==> config.mk <==
export PLATFORM = ihp-sg13g2
export DESIGN_NAME = cache_refill_ctrl_flat
export DESIGN_NICKNAME = d
export VERILOG_FILES = /design/src/rtl/cache_refill_ctrl_if.sv /design/src/rtl/cache_refill_ctrl.sv /design/src/flat_wrapper.sv
export SDC_FILE = /design/constraint.sdc
export NUM_CORES = 1
export LEC_CHECK = 0
export BUFFER_PORTS_ARGS = -buffer_cell sg13g2_buf_2
export CORE_ASPECT_RATIO = 1.5
export CORE_UTILIZATION = 44
export DETAILED_ROUTE_END_ITERATION = 7
export GPL_TIMING_DRIVEN = 1
export PLACE_DENSITY_LB_ADDON = 0.2
export SYNTH_ARGS = -nofsm -noshare
export SYNTH_HDL_FRONTEND = slang
export SYNTH_SLANG_ARGS = --single-unit
==> constraint.sdc <==
create_clock -name clk_i -period 1.5 [get_ports clk_i]
set_input_delay 0.225 -clock clk_i [delete_from_list [all_inputs] [get_ports clk_i]]
set_output_delay 0.225 -clock clk_i [all_outputs]
set_load 0.02 [all_outputs]
==> src/rtl/cache_refill_ctrl_if.sv <==
// Bundles the requester, tag-store, RAM and response signals of the cache refill controller.
// The master modport is the controller's view; the slave modport is its environment's view.
interface cache_refill_ctrl_if #(
   parameter int WORD_WID = 64,
   parameter int BEATS    = 4,
   parameter int WAY_WID  = 2
);
   localparam int BEAT_WID = $clog2(BEATS);

   logic                req0_valid_i;
   logic [31:0]         req0_addr_i;
   logic                req0_ready_o;
   logic                req1_valid_i;
   logic [31:0]         req1_addr_i;
   logic                req1_ready_o;
   logic                lk_valid_o;
   logic [31:0]         lk_addr_o;
   logic                lk_hit_i;
   logic [WORD_WID-1:0] lk_data_i;
   logic [WAY_WID-1:0]  victim_way_i;
   logic                mem_req_o;
   logic [31:0]         mem_addr_o;
   logic                mem_gnt_i;
   logic                mem_rvalid_i;
   logic [WORD_WID-1:0] mem_rdata_i;
   logic                fill_we_o;
   logic [WAY_WID-1:0]  fill_way_o;
   logic [BEAT_WID-1:0] fill_beat_o;
   logic [WORD_WID-1:0] fill_data_o;
   logic                tag_we_o;
   logic                tag_valid_o;
   logic                resp_valid_o;
   logic                resp_id_o;
   logic [WORD_WID-1:0] resp_data_o;

   modport master (
      input  req0_valid_i, req0_addr_i, req1_valid_i, req1_addr_i,
      input  lk_hit_i, lk_data_i, victim_way_i,
      input  mem_gnt_i, mem_rvalid_i, mem_rdata_i,
      output req0_ready_o, req1_ready_o, lk_valid_o, lk_addr_o,
      output mem_req_o, mem_addr_o,
      output fill_we_o, fill_way_o, fill_beat_o, fill_data_o,
      output tag_we_o, tag_valid_o,
      output resp_valid_o, resp_id_o, resp_data_o
   );

   modport slave (
      output req0_valid_i, req0_addr_i, req1_valid_i, req1_addr_i,
      output lk_hit_i, lk_data_i, victim_way_i,
      output mem_gnt_i, mem_rvalid_i, mem_rdata_i,
      input  req0_ready_o, req1_ready_o, lk_valid_o, lk_addr_o,
      input  mem_req_o, mem_addr_o,
      input  fill_we_o, fill_way_o, fill_beat_o, fill_data_o,
      input  tag_we_o, tag_valid_o,
      input  resp_valid_o, resp_id_o, resp_data_o
   );
endinterface

==> src/rtl/cache_refill_ctrl.sv <==
// Round-robin front end for fetch/data requesters: tag lookup, and on a miss victim
// invalidation, line burst refill, tag validation and return of the requested word.
module cache_refill_ctrl #(
   parameter int WORD_WID = 64,
   parameter int BEATS    = 4,
   parameter int IDX_WID  = 3,
   parameter int WAY_WID  = 2
) (
   input  logic clk_i,
   input  logic rst_ni,
   cache_refill_ctrl_if.master bus
);
   localparam int BEAT_WID = $clog2(BEATS);
   localparam int BYTE_OFF = $clog2(WORD_WID / 8);
   localparam int LINE_OFF = BYTE_OFF + BEAT_WID;

   if (LINE_OFF + IDX_WID > 32) begin : g_addr_chk
      $error("cache_refill_ctrl: offset plus index exceed the 32-bit address");
   end

   typedef enum logic [2:0] {
      S_IDLE, S_LOOKUP, S_CHECK, S_INVAL, S_MISS_REQ, S_FILL, S_UPDATE, S_RESP
   } state_e;

   state_e              state_q, state_d;
   logic [31:0]         addr_q, addr_d;
   logic                id_q, id_d;
   logic                last_q, last_d;
   logic [WAY_WID-1:0]  way_q, way_d;
   logic [BEAT_WID-1:0] cnt_q, cnt_d;
   logic [WORD_WID-1:0] word_q, word_d;
   logic                grant0, grant1;
   logic [BEAT_WID-1:0] word_off;

   // A tie goes to the port that did not win last time.
   assign grant0   = bus.req0_valid_i & (~bus.req1_valid_i | last_q);
   assign grant1   = bus.req1_valid_i & (~bus.req0_valid_i | ~last_q);
   assign word_off = addr_q[BYTE_OFF +: BEAT_WID];

   always_comb begin
      state_d = state_q;
      addr_d  = addr_q;
      id_d    = id_q;
      last_d  = last_q;
      way_d   = way_q;
      cnt_d   = cnt_q;
      word_d  = word_q;

      bus.req0_ready_o = 1'b0;
      bus.req1_ready_o = 1'b0;
      bus.lk_valid_o   = 1'b0;
      bus.lk_addr_o    = addr_q;
      bus.mem_req_o    = 1'b0;
      bus.mem_addr_o   = {addr_q[31:LINE_OFF], {LINE_OFF{1'b0}}};
      bus.fill_we_o    = 1'b0;
      bus.fill_way_o   = way_q;
      bus.fill_beat_o  = cnt_q;
      bus.fill_data_o  = '0;
      bus.tag_we_o     = 1'b0;
      bus.tag_valid_o  = 1'b0;
      bus.resp_valid_o = 1'b0;
      bus.resp_id_o    = id_q;
      bus.resp_data_o  = word_q;

      case (state_q)
         S_IDLE: begin
            // Readies are qualified by reset so every output is low while it is held.
            bus.req0_ready_o = grant0 & rst_ni;
            bus.req1_ready_o = grant1 & rst_ni;
            if (grant0 || grant1) begin
               addr_d  = grant1 ? bus.req1_addr_i : bus.req0_addr_i;
               id_d    = grant1;
               last_d  = grant1;
               state_d = S_LOOKUP;
            end
         end
         S_LOOKUP: begin
            bus.lk_valid_o = 1'b1;
            state_d        = S_CHECK;
         end
         S_CHECK: begin
            if (bus.lk_hit_i) begin
               word_d  = bus.lk_data_i;
               state_d = S_RESP;
            end else begin
               way_d   = bus.victim_way_i;
               state_d = S_INVAL;
            end
         end
         S_INVAL: begin
            // Victim is invalidated before any beat lands so it never looks valid half-filled.
            bus.tag_we_o    = 1'b1;
            bus.tag_valid_o = 1'b0;
            state_d         = S_MISS_REQ;
         end
         S_MISS_REQ: begin
            bus.mem_req_o = 1'b1;
            if (bus.mem_gnt_i) state_d = S_FILL;
         end
         S_FILL: begin
            if (bus.mem_rvalid_i) begin
               bus.fill_we_o   = 1'b1;
               bus.fill_data_o = bus.mem_rdata_i;
               cnt_d           = cnt_q + 1'b1;
               if (cnt_q == word_off) word_d = bus.mem_rdata_i;
               if (cnt_q == BEAT_WID'(BEATS - 1)) state_d = S_UPDATE;
            end
         end
         S_UPDATE: begin
            bus.tag_we_o    = 1'b1;
            bus.tag_valid_o = 1'b1;
            state_d         = S_RESP;
         end
         S_RESP: begin
            bus.resp_valid_o = 1'b1;
            state_d          = S_IDLE;
         end
         default: state_d = S_IDLE;
      endcase
   end

   always_ff @(posedge clk_i or negedge rst_ni) begin
      if (!rst_ni) begin
         state_q <= S_IDLE;
         addr_q  <= '0;
         id_q    <= 1'b0;
         last_q  <= 1'b1;
         way_q   <= '0;
         cnt_q   <= '0;
         word_q  <= '0;
      end else begin
         state_q <= state_d;
         addr_q  <= addr_d;
         id_q    <= id_d;
         last_q  <= last_d;
         way_q   <= way_d;
         cnt_q   <= cnt_d;
         word_q  <= word_d;
      end
   end
endmodule
==> src/flat_wrapper.sv <==
// flat-port wrapper written by rule: the top's interface ports become plain ports
module cache_refill_ctrl_flat 
#(
   parameter int WORD_WID = 64,
   parameter int BEATS    = 4,
   parameter int IDX_WID  = 3,
   parameter int WAY_WID  = 2
)
  (clk_i, rst_ni, bus_req0_valid_i, bus_req0_addr_i, bus_req1_valid_i, bus_req1_addr_i, bus_lk_hit_i, bus_lk_data_i, bus_victim_way_i, bus_mem_gnt_i, bus_mem_rvalid_i, bus_mem_rdata_i, bus_req0_ready_o, bus_req1_ready_o, bus_lk_valid_o, bus_lk_addr_o, bus_mem_req_o, bus_mem_addr_o, bus_fill_we_o, bus_fill_way_o, bus_fill_beat_o, bus_fill_data_o, bus_tag_we_o, bus_tag_valid_o, bus_resp_valid_o, bus_resp_id_o, bus_resp_data_o);
  cache_refill_ctrl_if #(.WORD_WID(WORD_WID), .BEATS(BEATS), .WAY_WID(WAY_WID)) bus_i ();
  input  logic clk_i;
  input  logic rst_ni;
  input wire logic [$bits(bus_i.req0_valid_i)-1:0] bus_req0_valid_i;
  input wire logic [$bits(bus_i.req0_addr_i)-1:0] bus_req0_addr_i;
  input wire logic [$bits(bus_i.req1_valid_i)-1:0] bus_req1_valid_i;
  input wire logic [$bits(bus_i.req1_addr_i)-1:0] bus_req1_addr_i;
  input wire logic [$bits(bus_i.lk_hit_i)-1:0] bus_lk_hit_i;
  input wire logic [$bits(bus_i.lk_data_i)-1:0] bus_lk_data_i;
  input wire logic [$bits(bus_i.victim_way_i)-1:0] bus_victim_way_i;
  input wire logic [$bits(bus_i.mem_gnt_i)-1:0] bus_mem_gnt_i;
  input wire logic [$bits(bus_i.mem_rvalid_i)-1:0] bus_mem_rvalid_i;
  input wire logic [$bits(bus_i.mem_rdata_i)-1:0] bus_mem_rdata_i;
  output wire logic [$bits(bus_i.req0_ready_o)-1:0] bus_req0_ready_o;
  output wire logic [$bits(bus_i.req1_ready_o)-1:0] bus_req1_ready_o;
  output wire logic [$bits(bus_i.lk_valid_o)-1:0] bus_lk_valid_o;
  output wire logic [$bits(bus_i.lk_addr_o)-1:0] bus_lk_addr_o;
  output wire logic [$bits(bus_i.mem_req_o)-1:0] bus_mem_req_o;
  output wire logic [$bits(bus_i.mem_addr_o)-1:0] bus_mem_addr_o;
  output wire logic [$bits(bus_i.fill_we_o)-1:0] bus_fill_we_o;
  output wire logic [$bits(bus_i.fill_way_o)-1:0] bus_fill_way_o;
  output wire logic [$bits(bus_i.fill_beat_o)-1:0] bus_fill_beat_o;
  output wire logic [$bits(bus_i.fill_data_o)-1:0] bus_fill_data_o;
  output wire logic [$bits(bus_i.tag_we_o)-1:0] bus_tag_we_o;
  output wire logic [$bits(bus_i.tag_valid_o)-1:0] bus_tag_valid_o;
  output wire logic [$bits(bus_i.resp_valid_o)-1:0] bus_resp_valid_o;
  output wire logic [$bits(bus_i.resp_id_o)-1:0] bus_resp_id_o;
  output wire logic [$bits(bus_i.resp_data_o)-1:0] bus_resp_data_o;
  assign bus_i.req0_valid_i = bus_req0_valid_i;
  assign bus_i.req0_addr_i = bus_req0_addr_i;
  assign bus_i.req1_valid_i = bus_req1_valid_i;
  assign bus_i.req1_addr_i = bus_req1_addr_i;
  assign bus_i.lk_hit_i = bus_lk_hit_i;
  assign bus_i.lk_data_i = bus_lk_data_i;
  assign bus_i.victim_way_i = bus_victim_way_i;
  assign bus_i.mem_gnt_i = bus_mem_gnt_i;
  assign bus_i.mem_rvalid_i = bus_mem_rvalid_i;
  assign bus_i.mem_rdata_i = bus_mem_rdata_i;
  assign bus_req0_ready_o = bus_i.req0_ready_o;
  assign bus_req1_ready_o = bus_i.req1_ready_o;
  assign bus_lk_valid_o = bus_i.lk_valid_o;
  assign bus_lk_addr_o = bus_i.lk_addr_o;
  assign bus_mem_req_o = bus_i.mem_req_o;
  assign bus_mem_addr_o = bus_i.mem_addr_o;
  assign bus_fill_we_o = bus_i.fill_we_o;
  assign bus_fill_way_o = bus_i.fill_way_o;
  assign bus_fill_beat_o = bus_i.fill_beat_o;
  assign bus_fill_data_o = bus_i.fill_data_o;
  assign bus_tag_we_o = bus_i.tag_we_o;
  assign bus_tag_valid_o = bus_i.tag_valid_o;
  assign bus_resp_valid_o = bus_i.resp_valid_o;
  assign bus_resp_id_o = bus_i.resp_id_o;
  assign bus_resp_data_o = bus_i.resp_data_o;
  cache_refill_ctrl #(.WORD_WID(WORD_WID), .BEATS(BEATS), .IDX_WID(IDX_WID), .WAY_WID(WAY_WID)) u_core (.clk_i(clk_i), .rst_ni(rst_ni), .bus(bus_i));
endmodule
==> flow_summary.json, run 1 <==
{
  "hold_buffers": 0,
  "final_hold_viol_count": 0,
  "worst_hold_path.endpoint": "u_core.bus.lk_addr_o[25]$_DFFE_PN0P_",
  "grt_pass1_vias": 5536,
  "ant_nets": 0,
  "power.clock.fraction_pct": 16.4,
  "power.sequential.fraction_pct": 42.6,
  "gp_congestion": 0.635,
  "worst_setup_path_start_kind": "flip-flop",
  "tritoncts.num_buffers": 17,
  "cts-root-to-sink-buffers": 2,
  "cts_tree": "done",
  "critical_path_required_ps": 1660,
  "critical_path_peak_fanout": 8,
  "power.density_cell_area_mw_per_mm2": 981,
  "yosys.cell_types.count": 24,
  "run_status": "finished, violations left",
  "number_of_drc_violations_after_detailed_routing": 0,
  "drt_iter0_markers": 186,
  "layout_commonest_cell": "sg13g2_buf_2",
  "post-route-period-util_pct": 96.1,
  "via_per_inst": 5.33,
  "crit_type": "reg2reg",
  "power_report.internal_total_mw": 10.3,
  "grt_pass1_wl_um": 41900,
  "p_leak_nw": 592,
  "irDropWorstVdd_uv": 15500,
  "min_period_ps": 1440,
  "synth_sequential_area_ratio_pct": 51.9,
  "layout.cells.non_filler": 959,
  "detailed_route_via_count": 5110,
  "number_of_max_fanout_violations_in_the_final_report": 1,
  "worst_ep_arrival_time_ps": 1600,
  "synth_seq_cells": 105,
  "io_buffer_count": 400,
  "power.combinational.fraction_pct": 41.0,
  "1st_pass_router_iterations": 4,
  "syn-instance-count": 509,
  "io_pins": 406,
  "grt_max_degree": 17,
  "unrepaired_setup_endpoints_after_global_routing": "yes",
  "area_growth_syn_to_layout_pct": 50.2,
  "die_height_um": 219,
  "die_width_um": 158,
  "avgSynthCellArea_um2": 19.5,
  "clock.fmax_mhz": 694,
  "p_sw_share_pct": 29.6,
  "timing_max_transition_violations_final": 0,
  "die-area_mm2": 0.0345,
  "rr_endpoint": "u_core.bus.fill_beat_o[0]$_DFFE_PN0P_",
  "post-place-cells": 921,
  "worst_r2r_path_depth": 14,
  "rrSetupSlack_ps": 60,
  "placedInstanceArea_mm2": 0.0137,
  "fin_total_pwr_mw": 14.6,
  "total_switching_power_mw": 4.32,
  "clock_tree_sinks": 105,
  "wl_um": 29600,
  "synth_area_mm2": 0.00992,
  "setup-violations-final": 0,
  "insertedDiodeCount": 0,
  "initial_core_util_pct": 44.8,
  "timing.max_cap.violations": 0,
  "yosys_warnings": 1,
  "grt_overflow": 0,
  "post_route_cells_drive_above_1_share_pct": 47.3,
  "max_slew.worst_pin.slew_ps": 224,
  "crit-reg2reg-launch": "u_core.state_q[1]$_DFFE_PN0P_",
  "cts.clk_slew.worst_paths_ps": 30,
  "hpwlAfterDp_um": 25300,
  "min_path_cells": 3,
  "core_area_mm2": 0.0221,
  "track_usage_pct": 10.9,
  "tap_cell_count": 0,
  "wl_per_cell_um": 30.8,
  "slew_headroom_pct": 91.1,
  "commonest_cells_after_routing_fill_and_taps_aside": "sg13g2_buf_2, sg13g2_mux2_1, sg13g2_dfrbpq_1",
  "cts_htree_levels": 4,
  "worstHoldStart": "bus_req0_addr_i[25]",
  "clk_latency_ps": 300,
  "violations": "fanout limit",
  "cts_root_buf": "sg13g2_buf_8",
  "worst_hold_check_slack_ps": 90.6,
  "grt_antenna_before_repair": 0,
  "critPathCaptureType": "flip-flop",
  "hold_path_class": "in2reg",
  "layout.cell_area.non_filler_mm2": 0.0149,
  "nNetsFinal": 1155,
  "rows": 48,
  "clock-skew-final_ps": 7.31
}
## area by class of cell
type | instances | area [µm²]
multi-input cells | 330 | 4160
repair buffers | 491 | 4750
fillers | 1045 | 7220
clock inverters | 7 | 38.1
clock buffers | 17 | 749
flip-flops and latches | 105 | 5150
inverters | 4 | 21.8
tie cells | 5 | 36.3
## routing by layer
metal,vias to the layer above,global-route usage [%],routed length (µm)
Metal1,2680,-,-
Metal2,2346,26.1,15500
Metal3,84,18.0,13700
Metal4,0,0.0890,386
Metal5,-,0,0
## power by group through the flow
stage / sequential [mW] / clock, mW / combinational [mW]
2_1_floorplan: 6.87 / 0 / 2.88
3_3_place_gp: 6.22 / 0 / 5.67
3_5_place_dp: 6.26 / 0 / 5.76
4_1_cts: 6.24 / 2.44 / 5.79
5_1_grt: 6.36 / 2.54 / 6.38
6_report: 6.23 / 2.39 / 6.00
## cells by family after synthesis
group / after synthesis / synth area share (%)
XOR/XNOR: 5 / 0.732
other: 1 / 0.0732
AND/OR/NAND/NOR: 154 / 13.0
flip-flops: 105 / 51.9
AO/OA/AOI/OAI: 41 / 4.34
buffers and inverters: 73 / 6.24
multiplexers: 130 / 23.8
## worst max-delay path, stage by stage (launching register included)
cell	delay, ps
sg13g2_dfrbpq_1	180
sg13g2_nand3b_1	140
sg13g2_nor2_2	110
sg13g2_buf_8	120
sg13g2_buf_1	80
sg13g2_buf_1	70
sg13g2_buf_1	60
sg13g2_buf_1	60
sg13g2_buf_1	60
sg13g2_buf_1	60
sg13g2_buf_1	60
sg13g2_buf_1	70
sg13g2_buf_1	60
sg13g2_buf_1	80
sg13g2_xor2_1	110
## repair_timing
item / CTS / global route
gates resized for setup: 3 / 38
setup buffers: 3 / 12
pin swaps: 2 / 12
endpoints found under the setup margin: 43 / 110
## synth_stat cells, drive strengths merged
cell    number  share of area, %
a22oi       33               3.6
and2        68               6.2
nor2         5              0.40
nor3         3              0.27
and3         3              0.38
a21oi        4              0.37
nand3        1             0.091
or2          1             0.091
o21ai        4              0.37
xnor2        1              0.15
mux2       130                24
nand3b       1              0.13
nand2b       3              0.27
xor2         4              0.59
buf         69               6.0
tielo        1             0.073
nand2       67               4.9
nor2b        2              0.18
dfrbpq     105                52
inv          4              0.22
## state kept, by name (all words and copies together), names as in the netlist
| register | flops |
|---|---|
| u_core.bus.fill_beat_o | 2 |
| u_core.bus.fill_way_o | 2 |
| u_core.bus.lk_addr_o | 32 |
| u_core.bus.resp_data_o | 64 |
| u_core.bus.resp_id_o | 1 |
| u_core.last_q | 1 |
| u_core.state_q | 3 |
## through the flow
| step | utilization (%) | setup TNS, ps | setup slack (ps) |
|---|---|---|---|
| after floorplan | - | 0 | 348 |
| after global placement | 61.8 | 0 | 184 |
| after detailed placement | 61.8 | 0 | 97.2 |
| after CTS | 65.5 | 0 | 0.0882 |
| after global routing | 67.4 | -100 | -36.6 |
| final | 67.4 | 0 | 59.0 |
## how the worst max path moves through the flow
stage | slack [ps] | depth (start not counted) | startpoint | endpoint
after detailed placement | 100 | 6 | u_core.state_q[1]$_DFFE_PN0P_ | u_core.bus.resp_data_o[57]$_DFFE_PN0P_
after global placement | 180 | 6 | u_core.state_q[1]$_DFFE_PN0P_ | u_core.bus.resp_data_o[58]$_DFFE_PN0P_
after floorplan | 350 | 7 | u_core.state_q[2]$_DFFE_PN0P_ | bus_fill_data_o[24]
after global routing | -40 | 14 | u_core.state_q[1]$_DFFE_PN0P_ | u_core.bus.fill_beat_o[0]$_DFFE_PN0P_
final | 60 | 14 | u_core.state_q[1]$_DFFE_PN0P_ | u_core.bus.fill_beat_o[0]$_DFFE_PN0P_
after CTS | 0.09 | 7 | u_core.state_q[2]$_DFFE_PN0P_ | bus_fill_data_o[36]
Note: power is estimated with default switching activity, not from simulation.
==> inputs of run 2 (changes only) <==
--- a/config.mk
+++ b/config.mk
@@ -7,7 +7,7 @@
 export LEC_CHECK = 0
 export BUFFER_PORTS_ARGS = -buffer_cell sg13g2_buf_2
 export CORE_ASPECT_RATIO = 1.5
-export CORE_UTILIZATION = 44
+export CORE_UTILIZATION = 40
 export DETAILED_ROUTE_END_ITERATION = 7
 export GPL_TIMING_DRIVEN = 1
 export PLACE_DENSITY_LB_ADDON = 0.2
==> constraint.sdc (replaced) <==
create_clock -name clk_i -period 1.15 [get_ports clk_i]
set_input_delay 0.1725 -clock clk_i [delete_from_list [all_inputs] [get_ports clk_i]]
set_output_delay 0.1725 -clock clk_i [all_outputs]
set_load 0.02 [all_outputs]
==> run 2 against run 1 <==
  * The flow finishes with violations (fanout limit, setup timing)
  * Sequential share of layout area fell by 2.3 points
  * Wire length is 2.3% higher
  * Critical endpoint is now bus_fill_data_o[46]
  * Via count up 1.0%
  * Clock power is 32% higher
  * Hold slack got worse by 53 ps
==> flow_summary.json, run 2 (synthesized netlist as in run 1, its figures left out) <==
{
  "run_status": "finished, violations left",
  "violations": "fanout limit, setup timing",
  "final_hold_viol_count": 0,
  "clock-skew-final_ps": 8.65,
  "metal4_wirelength_um": 387,
  "die_height_um": 228,
  "p_leak_nw": 692,
  "via_per_inst": 5.36,
  "insertedDiodeCount": 0,
  "crit_path_top_delay_cell": "sg13g2_dfrbpq_1",
  "1st_pass_router_iterations": 4,
  "crit_type": "reg2out",
  "regArea_mm2": 0.00515,
  "path_buf_inv": 4,
  "rrSetupSlack_ps": -80,
  "max_slew.worst_pin.slew_ps": 223,
  "power.sequential.fraction_pct": 40.6,
  "multi_input_area_mm2": 0.00418,
  "total_switching_power_mw": 5.82,
  "irDropWorstVdd_uv": 13600,
  "grt_pass1_vias": 5734,
  "worst_slack_ps": -214,
  "worst_setup_path_start_kind": "flip-flop",
  "die_width_um": 164,
  "wl_metal3_um": 14600,
  "number_of_drc_violations_after_detailed_routing": 0,
  "critical_path_peak_fanout": 8,
  "power.clock.fraction_pct": 15.8,
  "worst_hold_path.endpoint": "u_core.bus.lk_addr_o[26]$_DFFE_PN0P_",
  "number_of_max_fanout_violations_in_the_final_report": 1,
  "crit-reg2reg-launch": "u_core.state_q[0]$_DFFE_PN0P_",
  "power.density_cell_area_mw_per_mm2": 1250,
  "tritoncts.num_buffers": 17,
  "totalNegativeSetupSlack_ps": -14000,
  "power.combinational.fraction_pct": 43.6,
  "io_buffer_count": 400,
  "clock.fmax_mhz": 733,
  "post_layout_util_pct": 65.9,
  "fillers": 1140,
  "cts_tree": "done",
  "min_path_cells": 3,
  "hold_path_class": "in2reg",
  "cts_root_buf": "sg13g2_buf_8",
  "core_area_mm2": 0.0242,
  "grt_antenna_before_repair": 0,
  "hpwlAfterDp_um": 25300,
  "die-area_mm2": 0.0373,
  "post_route_cells_drive_above_1_share_pct": 51.6,
  "tap_cell_count": 0,
  "drt-metal2-wl_um": 15200,
  "area_growth_syn_to_layout_pct": 60.9,
  "post-route-period-util_pct": 119,
  "setup-violations-final": 124,
  "initial_core_util_pct": 40.9,
  "worstHoldStart": "bus_req0_addr_i[26]",
  "largest_reg_flops": 64,
  "worst_hold_check_slack_ps": 37.2,
  "ant_nets": 0,
  "cp.depth": 7,
  "track_usage_pct": 10.3,
  "cts_htree_levels": 4,
  "timing.max_cap.violations": 0,
  "grt_overflow": 0,
  "grt_max_degree": 17,
  "wl_um": 30200,
  "worstPathCellList": "nand3b_1 > nor2_2 > buf_16 > buf_16 > buf_16 > and2_1 > buf_8",
  "io_pins": 406,
  "rows": 50,
  "min_period_ps": 1360,
  "power_report.internal_total_mw": 14.2,
  "wl_per_cell_um": 31.4,
  "rr_endpoint": "u_core.bus.resp_data_o[14]$_DFFE_PN0P_",
  "critical_path_required_ps": 980,
  "largest_delay_contributor_family_on_the_critical_path": "simple AND/OR/NAND/NOR gates",
  "clk_latency_ps": 290,
  "worst_r2r_path_depth": 8,
  "nNetsFinal": 1159,
  "worst_ep_arrival_time_ps": 1190,
  "unrepaired_setup_endpoints_after_global_routing": "yes",
  "preCtsSetupSlack_ps": -112,
  "p_sw_share_pct": 29.1,
  "detailed_route_via_count": 5161,
  "critPathCaptureType": "primary output",
  "cts-root-to-sink-buffers": 2,
  "commonest_cells_after_routing_fill_and_taps_aside": "sg13g2_buf_2, sg13g2_mux2_1, sg13g2_dfrbpq_1",
  "timing_max_transition_violations_final": 0,
  "crit_path_frequent_cell": "sg13g2_buf_16",
  "drt_iter0_markers": 206,
  "layout_commonest_cell": "sg13g2_buf_2",
  "slew_headroom_pct": 91.1,
  "critPathMaxStageDelay_ps": 170,
  "grt_pass1_wl_um": 42500,
  "clock_tree_sinks": 105,
  "cts.clk_slew.worst_paths_ps": 30,
  "gp_congestion": 0.624
}
## run 2: changes by cell type in the layout (fill, tap and decap cells not counted), moves of 8 or more
cell / previous run / this run
sg13g2_and2_2: 2 / 10
sg13g2_buf_16: 17 / 25
sg13g2_buf_4: 1 / 17
sg13g2_buf_2: 404 / 375
sg13g2_buf_8: 26 / 65
sg13g2_and2_1: 66 / 58
sg13g2_buf_1: 60 / 30
## run 2: layout make-up
type / instances / area share (%)
multi-input cells: 330 / 26.2
repair buffers: 495 / 36.2
clock inverters: 7 / 0.239
clock buffers: 17 / 4.70
inverters: 4 / 0.148
flip-flops and latches: 105 / 32.2
tie cells: 5 / 0.227
## run 2: what timing repair did
action | CTS | global route
endpoints found under the hold margin | 0 | 0
pin swaps | 31 | 19
hold buffers | 0 | 0
setup buffers | 7 | 5
resized for setup | 65 | 47
endpoints found under the setup margin | 147 | 166
## run 2: worst max path at each step
stage	end	start	slack (ps)
floorplan	u_core.bus.resp_data_o[10]$_DFFE_PN0P_	u_core.state_q[1]$_DFFE_PN0P_	3
global placement	u_core.bus.resp_data_o[24]$_DFFE_PN0P_	u_core.state_q[1]$_DFFE_PN0P_	-70
detailed placement	u_core.bus.resp_data_o[22]$_DFFE_PN0P_	u_core.state_q[1]$_DFFE_PN0P_	-110
CTS	bus_fill_data_o[17]	u_core.state_q[1]$_DFFE_PN0P_	-230
global route	bus_fill_data_o[22]	u_core.state_q[0]$_DFFE_PN0P_	-300
finish	bus_fill_data_o[46]	u_core.state_q[1]$_DFFE_PN0P_	-210
## run 2: per-stage QoR
stage                     instance area, µm²  cells  power (mW)
after floorplan                         9950    513        12.7
after global placement                 14000    928        15.8
after detailed placement               14000    928        16.0
after CTS                              15500    959        19.8
after global routing                   16000    963        20.8
final                                  16000    963        20.0
## run 2: routing by layer
metal / global-route usage, % / up-vias / part of all wire [%]
Metal4: 0.157 / 2 / 1.3
Metal5: 0 / - / 0.036
Metal3: 17.7 / 69 / 48
Metal1: - / 2689 / -
Metal2: 23.7 / 2401 / 50
## run 2: power by group through the flow
| stage | clock network (mW) | registers, mW | logic, mW |
|---|---|---|---|
| floorplan | 0 | 8.96 | 3.76 |
| global placement | 0 | 8.10 | 7.71 |
| detailed placement | 0 | 8.15 | 7.82 |
| CTS | 3.21 | 8.11 | 8.43 |
| global route | 3.34 | 8.26 | 9.22 |
| finish | 3.16 | 8.10 | 8.71 |
## run 2: worst reg2reg max path: stages, from the launching register on
cell and delay (ps):
sg13g2_dfrbpq_1 180, sg13g2_buf_1 130, sg13g2_nand2b_1 110, sg13g2_nor2_1 40, sg13g2_a22oi_1 130, sg13g2_buf_8 130
sg13g2_buf_8 90, sg13g2_buf_4 130, sg13g2_mux2_1 170
==> inputs of run 3 (changes only) <==
--- a/config.mk
+++ b/config.mk
@@ -6,11 +6,14 @@
 export NUM_CORES = 1
 export LEC_CHECK = 0
 export BUFFER_PORTS_ARGS = -buffer_cell sg13g2_buf_2
+export CAP_MARGIN = 20
 export CORE_ASPECT_RATIO = 1.5
 export CORE_UTILIZATION = 40
+export CTS_CLUSTER_SIZE = 7
 export DETAILED_ROUTE_END_ITERATION = 7
 export GPL_TIMING_DRIVEN = 1
 export PLACE_DENSITY_LB_ADDON = 0.2
+export RECOVER_POWER = 100
 export SYNTH_ARGS = -nofsm -noshare
 export SYNTH_HDL_FRONTEND = slang
 export SYNTH_SLANG_ARGS = --single-unit
==> run 3 against run 2 <==
  * The run still ends with fanout limit, setup timing unresolved
  * First-iteration DRC count grew 13%
  * Critical path type unchanged
  * Clock skew is essentially flat
  * Critical path depth unchanged
  * Hold slack barely moved
  * Wire length increased by 0.10%
  * Critical endpoint unchanged
  * Final cell count unchanged
  * Setup slack hardly changed
  * Via count about the same
  * Largest power group unchanged
  * Non-clock buffer count is the same
  * Total power barely moved
  * Global-route usage did not move
  * Clock-buffer cell count unchanged
==> flow_summary.json, run 3 (synthesized netlist as in run 1, its figures left out) <==
{
  "irDropWorstVdd_uv": 13600,
  "crit_type": "reg2out",
  "gp_congestion": 0.624,
  "power.sequential.fraction_pct": 40.6,
  "tritoncts.num_buffers": 17,
  "final_hold_viol_count": 0,
  "grt_max_degree": 17,
  "critical_path_peak_fanout": 8,
  "io_pins": 406,
  "rows": 50,
  "critPathCaptureType": "primary output",
  "clock_tree_sinks": 105,
  "post-place-cells": 928,
  "run_status": "finished, violations left",
  "via_per_inst": 5.36,
  "number_of_max_fanout_violations_in_the_final_report": 1,
  "slew_headroom_pct": 91.0,
  "cts_root_buf": "sg13g2_buf_8",
  "io_buffer_count": 400,
  "clock.fmax_mhz": 733,
  "initial_core_util_pct": 40.9,
  "fillers": 1147,
  "power_report.internal_total_mw": 14.1,
  "worst_setup_path_start_kind": "flip-flop",
  "area_growth_syn_to_layout_pct": 60.3,
  "clock-skew-final_ps": 8.66,
  "grtUsagemetal3_pct": 17.7,
  "hpwlAfterDp_um": 25300,
  "worst_slack_ps": -214,
  "nNetsFinal": 1159,
  "grt_pass1_vias": 5734,
  "die-area_mm2": 0.0373,
  "grt_overflow": 0,
  "worst_ep_arrival_time_ps": 1190,
  "max_slew.worst_pin.slew_ps": 224,
  "ant_nets": 0,
  "drt_iter0_markers": 232,
  "fin_total_pwr_mw": 20.0,
  "layout_commonest_cell": "sg13g2_buf_2",
  "preCtsSetupSlack_ps": -112,
  "detailed_route_via_count": 5159,
  "insertedDiodeCount": 0,
  "min_path_cells": 3,
  "grtUsagemetal4_pct": 0.157,
  "hold_path_class": "in2reg",
  "violations": "fanout limit, setup timing",
  "grt_pass1_wl_um": 42500,
  "setup-violations-final": 124,
  "die_width_um": 164,
  "track_usage_pct": 10.3,
  "layout.cells.non_filler": 963,
  "total_switching_power_mw": 5.82,
  "power.clock.fraction_pct": 15.8,
  "post_layout_util_pct": 65.6,
  "unrepaired_setup_endpoints_after_global_routing": "yes",
  "global_route.usage.metal2_pct": 23.7,
  "1st_pass_router_iterations": 4,
  "die_height_um": 228,
  "tap_cell_count": 0,
  "commonest_cells_after_routing_fill_and_taps_aside": "sg13g2_buf_2, sg13g2_mux2_1, sg13g2_dfrbpq_1",
  "power.density_cell_area_mw_per_mm2": 1260,
  "critical_path_required_ps": 980,
  "cts-root-to-sink-buffers": 2,
  "wl_um": 30300,
  "cts_tree": "done",
  "timing_max_transition_violations_final": 0,
  "largest_reg_flops": 64,
  "cts.clk_slew.worst_paths_ps": 30,
  "timing.max_cap.violations": 0,
  "power.combinational.fraction_pct": 43.6,
  "worst_r2r_path_depth": 8,
  "number_of_drc_violations_after_detailed_routing": 0,
  "cts_htree_levels": 4,
  "clk_latency_ps": 290,
  "wl_per_cell_um": 31.4,
  "p_leak_nw": 693,
  "p_sw_share_pct": 29.2,
  "core_area_mm2": 0.0242,
  "min_period_ps": 1360,
  "grt.busiest_layer": "Metal2",
  "post-route-period-util_pct": 119,
  "grt_antenna_before_repair": 0,
  "post_route_cells_drive_above_1_share_pct": 50.7,
  "totalNegativeSetupSlack_ps": -14230
}
-- run 3: changes by cell type in the layout (fill, tap and decap cells not counted) --
cell          delta
sg13g2_buf_8     -2
sg13g2_buf_4     -3
sg13g2_buf_1     +9
sg13g2_buf_2     -4
-- run 3: worst paths after layout --
check / from / endpoint / slack, ps
max reg2reg: u_core.state_q[0]$_DFFE_PN0P_ / u_core.bus.resp_data_o[14]$_DFFE_PN0P_ / -90
min: bus_req0_addr_i[26] / u_core.bus.lk_addr_o[26]$_DFFE_PN0P_ / 40
min in group asynchronous: rst_ni / u_core.bus.resp_data_o[34]$_DFFE_PN0P_ / 210
max in group asynchronous: rst_ni / u_core.bus.lk_addr_o[19]$_DFFE_PN0P_ / 300
min reg2reg: u_core.bus.resp_id_o$_DFFE_PN0P_ / u_core.bus.resp_id_o$_DFFE_PN0P_ / 300
max: u_core.state_q[1]$_DFFE_PN0P_ / bus_fill_data_o[46] / -210
-- run 3: layer usage --
layer	wire length [µm]	vias to the layer above
Metal1	-	2690
Metal2	15200	2407
Metal3	14700	62
Metal4	369	0
Metal5	0	-
-- run 3: power groups by stage --
stage               Sequential (mW)  Combinational (mW)  Clock (mW)
finish                         8.10                8.71        3.16
global route                   8.26                9.21        3.34
CTS                            8.11                8.43        3.21
detailed placement             8.15                7.82           0
global placement               8.10                7.71           0
floorplan                      8.96                3.76           0
-- run 3: final cells by class --
class | instances | area (µm²) | area share (%)
tie | 5 | 36.3 | 0.228
inverter | 4 | 23.6 | 0.148
timing repair buffer | 495 | 5720 | 36.0
clock buffer | 17 | 749 | 4.71
sequential | 105 | 5150 | 32.4
clock inverter | 7 | 38.1 | 0.240
multi-input combinational | 330 | 4180 | 26.3
-- run 3: timing repair --
action / CTS / global route
setup buffers: 7 / 5
resized for setup: 65 / 47
setup endpoints to repair: 147 / 166
pin swaps: 31 / 19
hold buffers: 0 / 0
-- run 3: metrics by stage --
| step | hold slack, ps | instance area [µm²] |
|---|---|---|
| 2_1_floorplan | 266 | 9950 |
| 3_3_place_gp | 278 | 14000 |
| 4_1_cts | 24.2 | 15500 |
| 3_5_place_dp | 281 | 14000 |
| 6_report | 36.9 | 15900 |
| 5_1_grt | 7.65 | 15900 |
-- run 3: worst max-delay path: stages, from the launching register on --
cell	delay [ps]
sg13g2_dfrbpq_1	170
sg13g2_nand3b_1	130
sg13g2_nor2_2	140
sg13g2_buf_16	120
sg13g2_buf_16	80
sg13g2_buf_16	70
sg13g2_and2_1	100
sg13g2_buf_8	90
